`src/rtl/mem_stage_ctrl_pkg.sv`:
```
`default_nettype none
// ============================================================================
//  Module      : mem_stage_ctrl_pkg
//  Description : Shared types and constants for the memory-stage controller.
//                Holds the FSM state encoding, the default data-memory
//                address width and the stack-top derivation.
//  Revision    : 1.0 - initial release
// ============================================================================
package mem_stage_ctrl_pkg;

    // Default data-memory word-address width (16-bit words).
    localparam int c_ADDR_W_DFLT = 11;

    // Two-word PC push/pop sequencer state, explicitly encoded.
    typedef enum logic [0:0] {
        IDLE = 1'b0,
        PC2  = 1'b1
    } state_t;

    // The stack starts at the highest word address and grows downward.
    function automatic int stack_top_f(input int addr_w);
        return (1 << addr_w) - 1;
    endfunction

endpackage
`default_nettype wire

```
`src/rtl/mem_stage_ctrl_if.sv`:
```
`default_nettype none
// ============================================================================
//  Module      : mem_stage_ctrl_if
//  Description : Data-memory bus between the memory-stage controller and
//                the data memory. Read data is combinational from the
//                address; writes commit on the clock edge when dmem_we is set.
//  Ports       : dmem_addr  - word address
//                dmem_wdata - write data
//                dmem_we    - write enable
//                dmem_rdata - read data returned by memory
//  Revision    : 1.0 - initial release
// ============================================================================
interface mem_stage_ctrl_if #(
    parameter int ADDR_W = 11
) ();

    logic [ADDR_W-1:0] dmem_addr;
    logic [15:0]       dmem_wdata;
    logic              dmem_we;
    logic [15:0]       dmem_rdata;

    // Controller side drives address/data/enable and consumes read data.
    modport master (
        output dmem_addr,
        output dmem_wdata,
        output dmem_we,
        input  dmem_rdata
    );

    // Memory side.
    modport slave (
        input  dmem_addr,
        input  dmem_wdata,
        input  dmem_we,
        output dmem_rdata
    );

endinterface
`default_nettype wire

```
`src/rtl/mem_stage_ctrl_sp_unit.sv`:
```
`default_nettype none
// ============================================================================
//  Module      : mem_stage_ctrl_sp_unit
//  Description : Stack-pointer register. Decrements on a push word,
//                increments on a pop word, wraps modulo 2**ADDR_W, and
//                raises a sticky fault on push at SP==0 or pop at
//                SP==STACK_TOP. The fault clears only on reset.
//  Ports       : clk, rst_n   - clock, asynchronous active-low reset
//                i_sp_dec     - push word this cycle
//                i_sp_inc     - pop word this cycle
//                o_sp         - current SP
//                o_sp_plus1   - SP+1 (pop address)
//                o_sp_fault   - sticky overflow/underflow flag
//  Revision    : 1.0 - initial release
// ============================================================================
module mem_stage_ctrl_sp_unit #(
    parameter int ADDR_W    = 11,
    parameter int STACK_TOP = 2047
) (
    input  wire logic              clk,
    input  wire logic              rst_n,
    input  wire logic              i_sp_dec,
    input  wire logic              i_sp_inc,
    output logic      [ADDR_W-1:0] o_sp,
    output logic      [ADDR_W-1:0] o_sp_plus1,
    output logic                   o_sp_fault
);

    localparam logic [ADDR_W-1:0] c_TOP  = ADDR_W'(STACK_TOP);
    localparam logic [ADDR_W-1:0] c_ZERO = '0;
    localparam logic [ADDR_W-1:0] c_ONE  = ADDR_W'(1);

    logic [ADDR_W-1:0] r_sp;
    logic              r_fault;

    // Decrement wins if both are requested; the controller never asks for both.
    always_ff @(posedge clk or negedge rst_n) begin
        if (!rst_n) begin
            r_sp    <= c_TOP;
            r_fault <= 1'b0;
        end else if (i_sp_dec) begin
            r_sp <= r_sp - c_ONE;
            if (r_sp == c_ZERO) r_fault <= 1'b1;
        end else if (i_sp_inc) begin
            r_sp <= r_sp + c_ONE;
            if (r_sp == c_TOP) r_fault <= 1'b1;
        end
    end

    assign o_sp       = r_sp;
    assign o_sp_plus1 = r_sp + c_ONE;
    assign o_sp_fault = r_fault;

endmodule
`default_nettype wire

```
`src/rtl/mem_stage_ctrl.sv`:
```
`default_nettype none
// ============================================================================
//  Module      : mem_stage_ctrl
//  Description : Memory-stage controller with integrated MEM/WB register.
//                Drives data memory, owns the stack pointer, sequences
//                two-word PC push (CALL/INT) and pop (RET/RTI), stalls the
//                upstream stages for the first word and presents a
//                registered writeback bundle.
//  Ports       : clk, rst_n             - clock, async active-low reset
//                mem_*_in               - EX/MEM buffer outputs
//                dmem                   - data-memory bus (master side)
//                mem_stall              - upstream freeze (combinational)
//                wb_*                   - registered writeback bundle
//                pc_restore(_valid)     - popped return PC, one-cycle pulse
//                sp_out, sp_fault       - stack pointer and sticky fault
//  Revision    : 1.0 - initial release
// ============================================================================
module mem_stage_ctrl
    import mem_stage_ctrl_pkg::*;
#(
    parameter int ADDR_W    = c_ADDR_W_DFLT,
    parameter int STACK_TOP = stack_top_f(ADDR_W)
) (
    input  wire logic              clk,
    input  wire logic              rst_n,
    input  wire logic [2:0]        mem_Rdst_in,
    input  wire logic [15:0]       mem_result_in,
    input  wire logic [15:0]       mem_read_data1_in,
    input  wire logic              mem_MEM_Write_in,
    input  wire logic              mem_MEM_Read_in,
    input  wire logic              mem_STACK_SIGNAL_in,
    input  wire logic              mem_DEC_SP_in,
    input  wire logic              mem_INC_SP_in,
    input  wire logic              mem_MEM_to_REG_in,
    input  wire logic              mem_REG_Write_in,
    input  wire logic              mem_WRITE_PORT_in,
    input  wire logic              mem_PUSH_PC_in,
    input  wire logic              mem_POP_PC_in,
    input  wire logic [31:0]       mem_PC_in,
    mem_stage_ctrl_if.master       dmem,
    output logic                   mem_stall,
    output logic      [2:0]        wb_Rdst,
    output logic      [15:0]       wb_data,
    output logic                   wb_REG_Write,
    output logic                   wb_WRITE_PORT,
    output logic      [31:0]       pc_restore,
    output logic                   pc_restore_valid,
    output logic      [ADDR_W-1:0] sp_out,
    output logic                   sp_fault
);

    state_t            r_state;
    logic [15:0]       r_pc_lo;
    logic [31:0]       r_pc_restore;
    logic              r_pc_restore_valid;
    logic [2:0]        r_wb_rdst;
    logic [15:0]       r_wb_data;
    logic              r_wb_reg_write;
    logic              r_wb_write_port;

    logic [ADDR_W-1:0] w_sp;
    logic [ADDR_W-1:0] w_sp_plus1;
    logic              w_sp_fault;

    logic              w_push_pc;
    logic              w_pop_pc;
    logic              w_push;
    logic              w_pop;

    state_t            w_next_state;
    logic [ADDR_W-1:0] w_addr;
    logic [15:0]       w_wdata;
    logic              w_we;
    logic              w_sp_dec;
    logic              w_sp_inc;
    logic              w_stall;
    logic              w_use_rdata;
    logic              w_latch_pc_lo;
    logic              w_restore_pc;

    // Operation decode. PUSH_PC outranks POP_PC; both outrank single-word
    // stack operations, which in turn outrank a plain access.
    assign w_push_pc = mem_PUSH_PC_in;
    assign w_pop_pc  = mem_POP_PC_in & ~mem_PUSH_PC_in;
    assign w_push    = mem_STACK_SIGNAL_in & mem_DEC_SP_in & mem_MEM_Write_in;
    assign w_pop     = mem_STACK_SIGNAL_in & mem_INC_SP_in & mem_MEM_Read_in;

    always_comb begin
        w_next_state  = IDLE;
        w_addr        = mem_result_in[ADDR_W-1:0];
        w_wdata       = mem_read_data1_in;
        w_we          = mem_MEM_Write_in;
        w_sp_dec      = 1'b0;
        w_sp_inc      = 1'b0;
        w_stall       = 1'b0;
        // Read-and-write on a plain access writes back the ALU result.
        w_use_rdata   = mem_MEM_to_REG_in & ~(mem_MEM_Read_in & mem_MEM_Write_in);
        w_latch_pc_lo = 1'b0;
        w_restore_pc  = 1'b0;

        if (r_state == IDLE) begin
            if (w_push_pc) begin
                w_addr       = w_sp;
                w_wdata      = mem_PC_in[31:16];
                w_we         = 1'b1;
                w_sp_dec     = 1'b1;
                w_stall      = 1'b1;
                w_next_state = PC2;
            end else if (w_pop_pc) begin
                w_addr        = w_sp_plus1;
                w_we          = 1'b0;
                w_sp_inc      = 1'b1;
                w_stall       = 1'b1;
                w_latch_pc_lo = 1'b1;
                w_next_state  = PC2;
            end else if (w_push) begin
                w_addr   = w_sp;
                w_we     = 1'b1;
                w_sp_dec = 1'b1;
            end else if (w_pop) begin
                w_addr      = w_sp_plus1;
                w_we        = 1'b0;
                w_sp_inc    = 1'b1;
                w_use_rdata = 1'b1;
            end
        end else begin
            // Second word: inputs are held from the first cycle.
            if (w_push_pc) begin
                w_addr   = w_sp;
                w_wdata  = mem_PC_in[15:0];
                w_we     = 1'b1;
                w_sp_dec = 1'b1;
            end else if (w_pop_pc) begin
                w_addr       = w_sp_plus1;
                w_we         = 1'b0;
                w_sp_inc     = 1'b1;
                w_restore_pc = 1'b1;
            end else begin
                w_we = 1'b0;
            end
        end
    end

    mem_stage_ctrl_sp_unit #(
        .ADDR_W    (ADDR_W),
        .STACK_TOP (STACK_TOP)
    ) u_sp_unit (
        .clk        (clk),
        .rst_n      (rst_n),
        .i_sp_dec   (w_sp_dec),
        .i_sp_inc   (w_sp_inc),
        .o_sp       (w_sp),
        .o_sp_plus1 (w_sp_plus1),
        .o_sp_fault (w_sp_fault)
    );

    // Sequencer state, MEM/WB register and PC-restore outputs.
    always_ff @(posedge clk or negedge rst_n) begin
        if (!rst_n) begin
            r_state            <= IDLE;
            r_pc_lo            <= '0;
            r_pc_restore       <= '0;
            r_pc_restore_valid <= 1'b0;
            r_wb_rdst          <= '0;
            r_wb_data          <= '0;
            r_wb_reg_write     <= 1'b0;
            r_wb_write_port    <= 1'b0;
        end else begin
            r_state            <= w_next_state;
            r_pc_restore_valid <= w_restore_pc;
            if (w_latch_pc_lo) r_pc_lo <= dmem.dmem_rdata;
            if (w_restore_pc)  r_pc_restore <= {dmem.dmem_rdata, r_pc_lo};
            r_wb_rdst          <= mem_Rdst_in;
            r_wb_data          <= w_use_rdata ? dmem.dmem_rdata : mem_result_in;
            // The stall cycle is not a real instruction completion: bubble it.
            r_wb_reg_write     <= mem_REG_Write_in  & ~w_stall;
            r_wb_write_port    <= mem_WRITE_PORT_in & ~w_stall;
        end
    end

    // Reset forces the combinational controls quiet so an aborted sequence
    // cannot issue a further write or hold the pipeline frozen.
    assign dmem.dmem_addr  = w_addr;
    assign dmem.dmem_wdata = w_wdata;
    assign dmem.dmem_we    = w_we & rst_n;
    assign mem_stall       = w_stall & rst_n;

    assign wb_Rdst          = r_wb_rdst;
    assign wb_data          = r_wb_data;
    assign wb_REG_Write     = r_wb_reg_write;
    assign wb_WRITE_PORT    = r_wb_write_port;
    assign pc_restore       = r_pc_restore;
    assign pc_restore_valid = r_pc_restore_valid;
    assign sp_out           = w_sp;
    assign sp_fault         = w_sp_fault;

endmodule
`default_nettype wire

```
`src/flat_wrapper.sv`:
```
// flat-port wrapper written by rule: the top's interface ports become plain ports
module mem_stage_ctrl_flat import mem_stage_ctrl_pkg::*;
#(
    parameter int ADDR_W    = c_ADDR_W_DFLT,
    parameter int STACK_TOP = stack_top_f(ADDR_W)
)
  (clk, rst_n, mem_Rdst_in, mem_result_in, mem_read_data1_in, mem_MEM_Write_in, mem_MEM_Read_in, mem_STACK_SIGNAL_in, mem_DEC_SP_in, mem_INC_SP_in, mem_MEM_to_REG_in, mem_REG_Write_in, mem_WRITE_PORT_in, mem_PUSH_PC_in, mem_POP_PC_in, mem_PC_in, mem_stall, wb_Rdst, wb_data, wb_REG_Write, wb_WRITE_PORT, pc_restore, pc_restore_valid, sp_out, sp_fault, dmem_dmem_addr, dmem_dmem_wdata, dmem_dmem_we, dmem_dmem_rdata);
  mem_stage_ctrl_if #(.ADDR_W(ADDR_W)) dmem_i ();
  input  wire logic clk;
  input  wire logic rst_n;
  input  wire logic [2:0] mem_Rdst_in;
  input  wire logic [15:0] mem_result_in;
  input  wire logic [15:0] mem_read_data1_in;
  input  wire logic mem_MEM_Write_in;
  input  wire logic mem_MEM_Read_in;
  input  wire logic mem_STACK_SIGNAL_in;
  input  wire logic mem_DEC_SP_in;
  input  wire logic mem_INC_SP_in;
  input  wire logic mem_MEM_to_REG_in;
  input  wire logic mem_REG_Write_in;
  input  wire logic mem_WRITE_PORT_in;
  input  wire logic mem_PUSH_PC_in;
  input  wire logic mem_POP_PC_in;
  input  wire logic [31:0] mem_PC_in;
  output logic mem_stall;
  output logic      [2:0] wb_Rdst;
  output logic      [15:0] wb_data;
  output logic wb_REG_Write;
  output logic wb_WRITE_PORT;
  output logic      [31:0] pc_restore;
  output logic pc_restore_valid;
  output logic      [ADDR_W-1:0] sp_out;
  output logic sp_fault;
  output wire logic [$bits(dmem_i.dmem_addr)-1:0] dmem_dmem_addr;
  output wire logic [$bits(dmem_i.dmem_wdata)-1:0] dmem_dmem_wdata;
  output wire logic [$bits(dmem_i.dmem_we)-1:0] dmem_dmem_we;
  input wire logic [$bits(dmem_i.dmem_rdata)-1:0] dmem_dmem_rdata;
  assign dmem_dmem_addr = dmem_i.dmem_addr;
  assign dmem_dmem_wdata = dmem_i.dmem_wdata;
  assign dmem_dmem_we = dmem_i.dmem_we;
  assign dmem_i.dmem_rdata = dmem_dmem_rdata;
  mem_stage_ctrl #(.ADDR_W(ADDR_W), .STACK_TOP(STACK_TOP)) u_core (.clk(clk), .rst_n(rst_n), .mem_Rdst_in(mem_Rdst_in), .mem_result_in(mem_result_in), .mem_read_data1_in(mem_read_data1_in), .mem_MEM_Write_in(mem_MEM_Write_in), .mem_MEM_Read_in(mem_MEM_Read_in), .mem_STACK_SIGNAL_in(mem_STACK_SIGNAL_in), .mem_DEC_SP_in(mem_DEC_SP_in), .mem_INC_SP_in(mem_INC_SP_in), .mem_MEM_to_REG_in(mem_MEM_to_REG_in), .mem_REG_Write_in(mem_REG_Write_in), .mem_WRITE_PORT_in(mem_WRITE_PORT_in), .mem_PUSH_PC_in(mem_PUSH_PC_in), .mem_POP_PC_in(mem_POP_PC_in), .mem_PC_in(mem_PC_in), .dmem(dmem_i), .mem_stall(mem_stall), .wb_Rdst(wb_Rdst), .wb_data(wb_data), .wb_REG_Write(wb_REG_Write), .wb_WRITE_PORT(wb_WRITE_PORT), .pc_restore(pc_restore), .pc_restore_valid(pc_restore_valid), .sp_out(sp_out), .sp_fault(sp_fault));
endmodule
```
`config.mk`:
```
export PLATFORM = ihp-sg13g2
export DESIGN_NAME = mem_stage_ctrl_flat
export DESIGN_NICKNAME = d
export VERILOG_FILES = /design/src/rtl/mem_stage_ctrl_pkg.sv /design/src/rtl/mem_stage_ctrl_if.sv /design/src/rtl/mem_stage_ctrl_sp_unit.sv /design/src/rtl/mem_stage_ctrl.sv /design/src/flat_wrapper.sv
export SDC_FILE = /design/constraint.sdc
export NUM_CORES = 1
export LEC_CHECK = 0
export ABC_AREA = 1
export BUFFER_PORTS_ARGS = -buffer_cell sg13g2_buf_1
export CAP_MARGIN = 20
export CORE_MARGIN = 24
export CORE_UTILIZATION = 55
export CTS_CLUSTER_SIZE = 6
export DETAILED_ROUTE_END_ITERATION = 10
export PLACE_DENSITY = 0.85
export SLEW_MARGIN = 30
export SYNTH_ARGS = -nofsm -noshare
export SYNTH_HDL_FRONTEND = slang
export SYNTH_SLANG_ARGS = --single-unit
```
`constraint.sdc`:
```
create_clock -name clk -period 2.9 [get_ports clk]
set_input_delay 0.435 -clock clk [delete_from_list [all_inputs] [get_ports clk]]
set_output_delay 0.435 -clock clk [all_outputs]
set_load 0.05 [all_outputs]
```
==> metrics.md, run 1 <==
| Metric | Value |
|---|---|
| Worst r2r src | u_core.r_state$_DFF_PN0_ |
| Hold-fix buffers at CTS | 0 |
| Gr usage total | 0.0981 |
| Clk_skew | 0.00836 ns |
| First-pass GRT wire length | 32.2 mm |
| Routed Antenna Nets | 0 |
| Seq/Total Area, Yosys | 0.491 |
| Leak Pwr | 322 nW |
| Synthesized instance count | 562 |
| Initial Util | 0.578 |
| Failing checks | fanout limit |
| Num CTS Buffers | 17 |
| Crit path DAT | 2.05 ns |
| Via/cell ratio | 5.91 |
| Slew Viols, Final | 0 |
| DRC marker count from the first detailed-route iteration | 381 |
| Final layout net count | 882 |
| Max_slew headroom | 0.858 |
| Synth Area per Inst | 14.8 um2 |
| FF/Latch Area | 4070 um2 |
| Critical Path RT | 2.47 ns |
| Net Count, Synth | 657 |
| CP Launch Type | register |
| Peak VDD IR | 5350 uV |
| Max Cap Violations | 0 |
| # setup viols final | 0 |
| Vias in the first global route | 4553 |
| Slew @ Worst Pin | 0.355 ns |
| Tapcells | 0 |
| Crit path from | u_core.u_sp_unit.o_sp[3]$_DFFE_PN1P_ |
| CTS H-tree depth | 4 |
| Yosys reg bits | 83 |
| Fill cells | 683 |
| Max Buffers Root-to-Sink | 2 |
| CTS tree | built |
| RSZ-0062 raised after global routing | false |
| DR vias | 4715 |
| Post_cts resized | 0 |
| Ports | 190 |
| Peak Freq | 402 MHz |
| Warnings, synthesis | 1 |
| Clk Latency, worst-skew pair | 0.33 ns |
| Setup TNS | 0 ns |
| Clock Sink Count | 83 |
| CTS clk-pin slew, worst paths | 0.04 ns |
| Yosys cell types | 29 |
| Die extent in x | 171 um |
| CP endpoint kind | output port |
| Run status | complete, but fails checks |
| Clock root buffer | buf_4 |
| Largest net degree at the start of global routing | 17 |
| Area Overhead vs Synth | 22.1% |
| Final wirelength | 21.3 mm |
| Area of the core | 14300 um2 |
| Wire per inst | 26.7 um |
| Port Buffers | 189 |
| PwrDens | 390 nW/um2 |
| Hold crit path type | in -> reg |
| Post-route DRC | 0 |
| Min-delay src | mem_Rdst_in[1] |
| Antenna diodes | 0 |
| Final period util | 0.857 |
| Crit path time final | 2.49 ns |
| Die ar. | 29200 um2 |
| Critical path fanouts, max | 5 |
| Final core utilization | 0.706 |
| Cell area after synthesis | 8290 um2 |
| Hold slack | 0.184 ns |
| Endpoints failing hold | 0 |
| Pre-antenna DRT Iters | 4 |
| Num rows | 31 |
| Die Ht | 171 um |
| Multi-input gate area | 3440 um2 |
| Setup Crit Path Kind | reg -> out |
| Initial antenna violation count | 0 |
| Total power | 0.00395 W |
| Post-DP HPWL | 17.7 mm |
| Grt total ovfl | 0 |
| Max-fanout violation count | 1 |
| Share of layout cells above drive strength 1 | 0.0539 |
| GPL Wtd Cong | 0.625 |
| # Post-CTS Setup Buffers | 0 |
[cell usage after synthesis (all sizes together)]
library cell  number  area share
buf               36       0.047
xor2               1      0.0018
nand2b             3      0.0033
and3               1      0.0015
a21o               1      0.0015
mux2              17       0.037
o21ai             70       0.077
a21oi             75       0.082
nor2              39       0.037
dfrbpq            83        0.49
nand4              3      0.0039
nor4               1      0.0026
nor3               4      0.0053
nand2            108       0.098
nand3              9      0.0098
nor2b              8      0.0088
nand3b             3      0.0046
inv               71       0.048
a22oi             21       0.027
xnor2              6       0.011
and2               2      0.0022
[final timing paths]
kind	end	slack, ns	cells after the start
min in group asynchronous	u_core.r_pc_lo[12]$_DFFE_PN0P_	0.51	2
hold reg to reg	u_core.u_sp_unit.o_sp_fault$_DFFE_PN0P_	0.29	1
hold / removal	u_core.wb_Rdst[1]$_DFF_PN0_	0.18	1
setup / recovery	dmem_dmem_addr[10]	0.41	12
max in group asynchronous	u_core.r_pc_lo[0]$_DFFE_PN0P_	1.67	5
setup reg to reg	u_core.wb_data[2]$_DFF_PN0_	1.34	8
[state kept, by name, indices dropped and copies added (netlist names)]
| register | cells |
|---|---|
| u_core.pc_restore | 32 |
| u_core.pc_restore_valid | 1 |
| u_core.r_pc_lo | 16 |
| u_core.r_state | 1 |
| u_core.u_sp_unit.o_sp | 11 |
| u_core.u_sp_unit.o_sp_fault | 1 |
| u_core.wb_REG_Write | 1 |
| u_core.wb_Rdst | 3 |
| u_core.wb_WRITE_PORT | 1 |
| u_core.wb_data | 16 |
[layout make-up]
type / instances / area share
multi-input combinational: 372 / 0.339
clock buffer: 17 / 0.0387
inverter: 71 / 0.0394
sequential: 83 / 0.402
clock inverter: 13 / 0.00699
timing repair buffer: 242 / 0.174
[cell families (layout without fill, tap and decap cells)]
family,count (synthesis),after routing,synth area share
AND/OR/NAND/NOR,181,181,0.177
AO/OA/AOI/OAI,167,167,0.188
buffers and inverters,107,343,0.0950
flip-flops,83,83,0.491
multiplexers,17,17,0.0372
XOR/XNOR,7,7,0.0123
[worst max-delay path, stage by stage, from the launching register on]
cell and delay [ns]:
dfrbpq_1 0.23, inv_1 0.11, nand4_1 0.35, nor3_2 0.19, nand4_1 0.18, nand2_1 0.08
nand2_2 0.09, nand2_2 0.05, nand2_2 0.04, nand3_1 0.04, nand3_1 0.07, nand2_1 0.06
buf_1 0.22
[metrics by stage]
step | std cells | setup WS, ns | area, um2
2_1_floorplan | 562 | 0.994 | 8290
3_3_place_gp | 768 | 0.735 | 9660
3_5_place_dp | 768 | 0.684 | 9660
4_1_cts | 798 | 0.387 | 10100
5_1_grt | 798 | 0.176 | 10100
6_report | 798 | 0.413 | 10100
[routing by layer]
metal | wire [um] | track usage | vias up
Metal2 | 11300 | 0.259 | 2146
Metal5 | 34 | 0 | -
Metal3 | 9050 | 0.145 | 196
Metal1 | - | - | 2370
Metal4 | 924 | 0.00109 | 3
[power by group]
group / switching (W) / internal [W]
sequential: 0.000135 / 0.00188
combinational: 0.000892 / 0.000304
clock: 0.000307 / 0.000429
total: 0.00133 / 0.00261
[cells in the final DEF (no fill, tap or decap)]
cell type  synthesis  layout
buf_1             20     240
nand2_1           99      99
dfrbpq_1          83      83
inv_1             64      77
a21oi_1           75      75
o21ai_1           70      70
nor2_1            33      33
a22oi_1           21      21
mux2_1            17      17
buf_8              1      16
nand3_1            9       9
nand2_2            9       9
nor2b_1            8       8
inv_2              7       7
nor2_2             6       6
xnor2_1            6       6
nor3_1             3       3
nand4_1            3       3
nand2b_1           3       3
nand3b_1           3       3
and2_1             2       2
buf_2             11       2
a21o_1             1       1
nor4_2             1       1
nor3_2             1       1
and3_1             1       1
xor2_1             1       1
buf_4              2       1
Power figures use the tool's default switching activity.
==> run 2: changes to the inputs <==
--- a/config.mk
+++ b/config.mk
@@ -8,12 +8,13 @@
 export ABC_AREA = 1
 export BUFFER_PORTS_ARGS = -buffer_cell sg13g2_buf_1
 export CAP_MARGIN = 20
+export CORE_ASPECT_RATIO = 0.6
 export CORE_MARGIN = 24
-export CORE_UTILIZATION = 55
+export CORE_UTILIZATION = 40
 export CTS_CLUSTER_SIZE = 6
 export DETAILED_ROUTE_END_ITERATION = 10
-export PLACE_DENSITY = 0.85
-export SLEW_MARGIN = 30
+export PLACE_DENSITY = 0.64
+export SLEW_MARGIN = 20
 export SYNTH_ARGS = -nofsm -noshare
 export SYNTH_HDL_FRONTEND = slang
 export SYNTH_SLANG_ARGS = --single-unit
==> run 2 against run 1 <==
Net effect: the flow still finishes with violations (fanout limit); non-clock buffer count is the same; combinational power is essentially flat; final cell count unchanged; critical path type unchanged; die area up 28%; count of clock-buffer cells in the layout did not move.
==> metrics.md, run 2 (same netlist as run 1, synthesis figures left out) <==
| Metric | Value |
|---|---|
| Run status | complete, but fails checks |
| Failing checks | fanout limit |
| DP Worst Slack | 0.739 ns |
| Slew Viols, Final | 0 |
| Min-delay src | mem_Rdst_in[1] |
| Peak Freq | 400 MHz |
| WL Metal2 | 10.3 mm |
| Design area | 10500 um2 |
| Metal3 Routed Length | 12.4 mm |
| Die extent in x | 234 um |
| PwrDens | 425 nW/um2 |
| # setup viols final | 0 |
| Hold crit path type | in -> reg |
| Max Buffers Root-to-Sink | 2 |
| Max-fanout violation count | 1 |
| Clk Latency, worst-skew pair | 0.29 ns |
| Area Overhead vs Synth | 26.5% |
| CP max stage cell | nand4_1 |
| Setup Crit Path Kind | reg -> out |
| Tapcells | 0 |
| R2r endpoint | u_core.u_sp_unit.o_sp[5]$_DFFE_PN1P_ |
| Flop-to-flop setup slack | 1.36 ns |
| CP Launch Type | register |
| Post-route DRC | 0 |
| Crit path DAT | 2.07 ns |
| Clock root buffer | buf_8 |
| Slew @ Worst Pin | 0.361 ns |
| Clock power share | 0.274 |
| Seq pwr share | 0.452 |
| Clock Sink Count | 83 |
| Initial Util | 0.422 |
| Wire per inst | 29.3 um |
| Port Buffers | 189 |
| Clk_skew | 0.00534 ns |
| P_int | 0.00302 W |
| Metal4 WL | 646 um |
| Commonest non-fill, non-tap cell in the layout | buf_1 |
| Final layout net count | 882 |
| First-pass GRT wire length | 35.2 mm |
| Final core utilization | 0.533 |
| Vias in the first global route | 4833 |
| CTS tree | built |
| Antenna diodes | 0 |
| GPL Wtd Cong | 0.613 |
| Num CTS Buffers | 17 |
| Pre-antenna DRT Iters | 4 |
| Post-DP HPWL | 19.9 mm |
| Max_slew headroom | 0.856 |
| Grt total ovfl | 0 |
| Combinational power share | 0.274 |
| Most frequent cells in the layout | 239 x buf_1, 99 x nand2_1, 83 x dfrbpq_1 |
| Final period util | 0.863 |
| Routed Antenna Nets | 0 |
| Crit path time final | 2.50 ns |
| Gr usage total | 0.0835 |
| Worst r2r src | u_core.r_state$_DFF_PN0_ |
| Ports | 190 |
| Critical path fanouts, max | 8 |
| Max Cap Violations | 0 |
| Die Ht | 160 um |
| Final wirelength | 23.4 mm |
| Most used cell, CP | o21ai_1 |
| Die ar. | 37300 um2 |
| Endpoints failing hold | 0 |
| Peak VDD IR | 6480 uV |
| DRC marker count from the first detailed-route iteration | 209 |
| Post-route worst setup slack | 0.398 ns |
| Initial antenna violation count | 0 |
| Worst r2r path cells | 9 |
| Critical Path RT | 2.47 ns |
| Max reg flops | 32 |
| Hold-fix buffers at CTS | 0 |
| Total power | 0.00446 W |
| Setup TNS | 0 ns |
| Delay of the slowest critical-path stage | 0.31 ns |
| WHS Endpoint | u_core.wb_Rdst[1]$_DFF_PN0_ |
| RSZ-0062 raised after global routing | false |
| Leak Pwr | 632 nW |
| Switching share of power | 0.322 |
| Placed Area | 9660 um2 |
| DR vias | 4533 |
| CTS H-tree depth | 4 |
| # Post-CTS Setup Buffers | 0 |
| Critical path cell sequence | nor2_2 -> nand4_1 -> nor3_2 -> xnor2_1 -> and2_1 -> o21ai_1 -> a21oi_1 -> nor2b_1 -> o21ai_1 -> buf_1 |
| Hold depth | 1 |
| Post_cts resized | 0 |
| Share of layout cells above drive strength 1 | 0.0551 |
| CTS clk-pin slew, worst paths | 0.03 ns |
| Area of the core | 19700 um2 |
| Num rows | 28 |
| Via/cell ratio | 5.68 |
| Largest net degree at the start of global routing | 17 |
| P_sw | 0.00144 W |
| CP endpoint kind | output port |
==> run 2: changes by cell type in the layout (fill, tap and decap cells not counted) <==
cell,before,now
buf_16,0,16
buf_8,16,1
buf_1,240,239
buf_2,2,3
buf_4,1,0
==> run 2: per-stage QoR <==
stage	hold slack [ns]	std cells
floorplan	0.268	562
global placement	0.272	768
detailed placement	0.278	768
CTS	0.197	798
global route	0.201	798
finish	0.224	798
==> run 2: power groups by stage <==
stage / clock, W / sequential, W / combinational, W
6_report: 0.00122 / 0.00202 / 0.00122
5_1_grt: 0.00128 / 0.00205 / 0.00132
4_1_cts: 0.00123 / 0.00202 / 0.00123
3_5_place_dp: 0 / 0.00203 / 0.00123
3_3_place_gp: 0 / 0.00203 / 0.00122
2_1_floorplan: 0 / 0.00223 / 0.000712
==> run 2: cell type report <==
cell class	count	area, um2
fill	1135	9180
clock buffer	17	749
clock inverter	13	70.8
timing repair buffer	242	1760
sequential	83	4070
inverter	71	399
multi-input combinational	372	3440
==> run 2: per-layer routing <==
metal / track usage / up-vias / part of all wire
Metal4: 0 / 8 / 0.028
Metal2: 0.176 / 2061 / 0.44
Metal3: 0.159 / 94 / 0.53
Metal5: 0 / - / 0.0011
Metal1: - / 2370 / -
==> run 2: worst max-delay path by stage <==
stage | slack, ns | cells past startpoint | endpoint | startpoint
floorplan | 0.99 | 11 | dmem_dmem_addr[10] | u_core.u_sp_unit.o_sp[3]$_DFFE_PN1P_
global placement | 0.79 | 13 | dmem_dmem_addr[1] | mem_MEM_Write_in
detailed placement | 0.74 | 13 | dmem_dmem_addr[1] | mem_MEM_Write_in
CTS | 0.41 | 10 | dmem_dmem_addr[7] | u_core.u_sp_unit.o_sp[1]$_DFFE_PN1P_
global route | 0.23 | 10 | dmem_dmem_addr[7] | u_core.u_sp_unit.o_sp[1]$_DFFE_PN1P_
finish | 0.40 | 10 | dmem_dmem_addr[7] | u_core.u_sp_unit.o_sp[0]$_DFFE_PN1P_
==> run 2: critical path: cells and delay by family, from the launching register on <==
kind	cells	cell delay, ns
flip-flops	1	0.24
AND/OR/NAND/NOR	5	0.81
buffers and inverters	1	0.24
XOR/XNOR	1	0.29
AO/OA/AOI/OAI	3	0.19
==> run 3: changes to the inputs <==
==> constraint.sdc (replaced) <==
create_clock -name clk -period 2.9 [get_ports clk]
set_input_delay 0 -clock clk [delete_from_list [all_inputs] [get_ports clk]]
set_output_delay 0 -clock clk [all_outputs]
set_load 0.05 [all_outputs]
==> run 3 against run 2 <==
Net effect: the flow still finishes with violations (fanout limit); non-clock buffer count up 41; global-route usage increased by 0.28 points; sequential share of layout area is 2.3 points lower; setup slack improved by 0.48 ns; sequential power is essentially flat; final cell count grew 5.1%; clock power hardly changed; critical path type unchanged; critical endpoint unchanged; largest power group unchanged; highest routed layer unchanged.
==> metrics.md, run 3 (same netlist as run 1, synthesis figures left out) <==
| Metric | Value |
|---|---|
| GPL Wtd Cong | 0.617 |
| Failing checks | fanout limit |
| CP max stage cell | nand4_1 |
| Final wirelength | 24.4 mm |
| CP endpoint kind | output port |
| Peak Freq | 495 MHz |
| Max Cap Violations | 0 |
| Clk Latency, worst-skew pair | 0.29 ns |
| Num CTS Buffers | 17 |
| PwrDens | 404 nW/um2 |
| Total power | 0.00451 W |
| Grt total ovfl | 0 |
| Crit path capture | dmem_dmem_addr[7] |
| Antenna diodes | 0 |
| Area of the core | 19700 um2 |
| Port Buffers | 189 |
| Multi-input gate area | 3440 um2 |
| CP Launch Type | register |
| CTS H-tree depth | 4 |
| Final layout net count | 923 |
| Die ar. | 37300 um2 |
| Max Buffers Root-to-Sink | 2 |
| Share of layout cells above drive strength 1 | 0.0513 |
| Clock root buffer | buf_8 |
| DR vias | 4715 |
| Most used cell, CP | o21ai_1 |
| Delay of the slowest critical-path stage | 0.31 ns |
| Max-fanout violation count | 1 |
| Area Overhead vs Synth | 34.5% |
| First-pass GRT wire length | 36.3 mm |
| Clk_skew | 0.00634 ns |
| Endpoints failing hold | 0 |
| Critical path fanouts, max | 8 |
| Commonest non-fill, non-tap cell in the layout | buf_1 |
| Post-DP HPWL | 20.1 mm |
| Run status | complete, but fails checks |
| Worst r2r path cells | 9 |
| DRC marker count from the first detailed-route iteration | 274 |
| Metal4 WL | 433 um |
| Max_slew headroom | 0.864 |
| Clock Sink Count | 83 |
| Routed Antenna Nets | 0 |
| Die Ht | 160 um |
| Num rows | 28 |
| RSZ-0062 raised after global routing | false |
| Ports | 190 |
| R2r endpoint | u_core.wb_data[0]$_DFF_PN0_ |
| Critical Path RT | 2.90 ns |
| CTS tree | built |
| Max reg flops | 32 |
| Slew Viols, Final | 0 |
| # Post-CTS Setup Buffers | 0 |
| Metal3 Routed Length | 12.6 mm |
| Setup TNS | 0 ns |
| Hold crit path type | in -> async |
| Post-route DRC | 0 |
| Wire per inst | 29.0 um |
| Initial antenna violation count | 0 |
| # setup viols final | 0 |
| Critical path cell sequence | nor2_2 -> nand4_1 -> nor3_2 -> xnor2_1 -> and2_1 -> o21ai_1 -> a21oi_1 -> nor2b_1 -> o21ai_1 -> buf_1 |
| Final period util | 0.696 |
| Largest net degree at the start of global routing | 17 |
| Fill cells | 1082 |
| Crit path from | u_core.u_sp_unit.o_sp[0]$_DFFE_PN1P_ |
| FF/Latch Area | 4070 um2 |
| Crit path time final | 2.02 ns |
| Die extent in x | 234 um |
| CTS clk-pin slew, worst paths | 0.03 ns |
| Via/cell ratio | 5.62 |
| Crit path DAT | 2.02 ns |
| Initial Util | 0.422 |
| Leak Pwr | 607 nW |
| WL Metal2 | 11.2 mm |
| Pre-antenna DRT Iters | 5 |
| Worst r2r src | u_core.r_state$_DFF_PN0_ |
| Peak VDD IR | 5620 uV |
| Gr usage total | 0.0864 |
| Tapcells | 0 |
| Setup Crit Path Kind | reg -> out |
| Flop-to-flop setup slack | 0.94 ns |
| Most frequent cells in the layout | 240 x buf_1, 99 x nand2_1, 83 x dfrbpq_1 |
| Vias in the first global route | 4923 |
| Slew @ Worst Pin | 0.341 ns |
[run 3: routing by layer]
metal   up-vias  track usage  part of all wire
Metal1     2450            -                 -
Metal2     2167        0.185              0.46
Metal3       96        0.162              0.52
Metal4        2     0.000813             0.018
Metal5        -            0            0.0026
[run 3: worst max-delay path, delay by kind of cell, from the launching register on]
kind | cells | cell delay, ns
buffers and inverters | 1 | 0.25
flip-flops | 1 | 0.24
AND/OR/NAND/NOR | 5 | 0.80
XOR/XNOR | 1 | 0.25
AO/OA/AOI/OAI | 3 | 0.18
[run 3: how the worst min path moves through the flow]
stage / to / cells after the start / slack (ns)
finish: u_core.pc_restore[10]$_DFFE_PN0P_ / 1 / 0.05
global route: u_core.r_state$_DFF_PN0_ / 3 / 0.04
CTS: u_core.r_state$_DFF_PN0_ / 3 / 0.02
detailed placement: u_core.wb_Rdst[0]$_DFF_PN0_ / 1 / 0.09
global placement: u_core.wb_Rdst[2]$_DFF_PN0_ / 1 / 0.09
floorplan: u_core.wb_Rdst[0]$_DFF_PN0_ / 0 / 0.03
[run 3: cell type report]
type	count	share of cell area
Clock buffer	17	0.0672
Clock inverter	13	0.00635
Inverter	71	0.0358
Multi-Input combinational cell	372	0.308
Sequential cell	83	0.365
Timing Repair Buffer	283	0.218
[run 3: what timing repair did]
item,in CTS,in global routing
hold buffers,41,0
hold endpoints to repair,53,0
gates resized for setup,0,0
endpoints found under the setup margin,0,0
[run 3: through the flow]
step,setup slack [ns],hold WS [ns],std cells,area (um2),util
2_1_floorplan,1.43,0.0322,562,8290,-
3_3_place_gp,1.29,0.0854,768,9660,0.491
3_5_place_dp,1.22,0.0881,768,9660,0.491
4_1_cts,0.898,0.0206,839,11200,0.567
5_1_grt,0.647,0.0354,839,11200,0.567
6_report,0.881,0.0453,839,11200,0.567
[run 3: where the power goes]
group          internal [W]  total (W)  switching (W)
clock network      0.000838    0.00123       0.000387
logic              0.000342    0.00126       0.000919
registers           0.00188    0.00202       0.000139
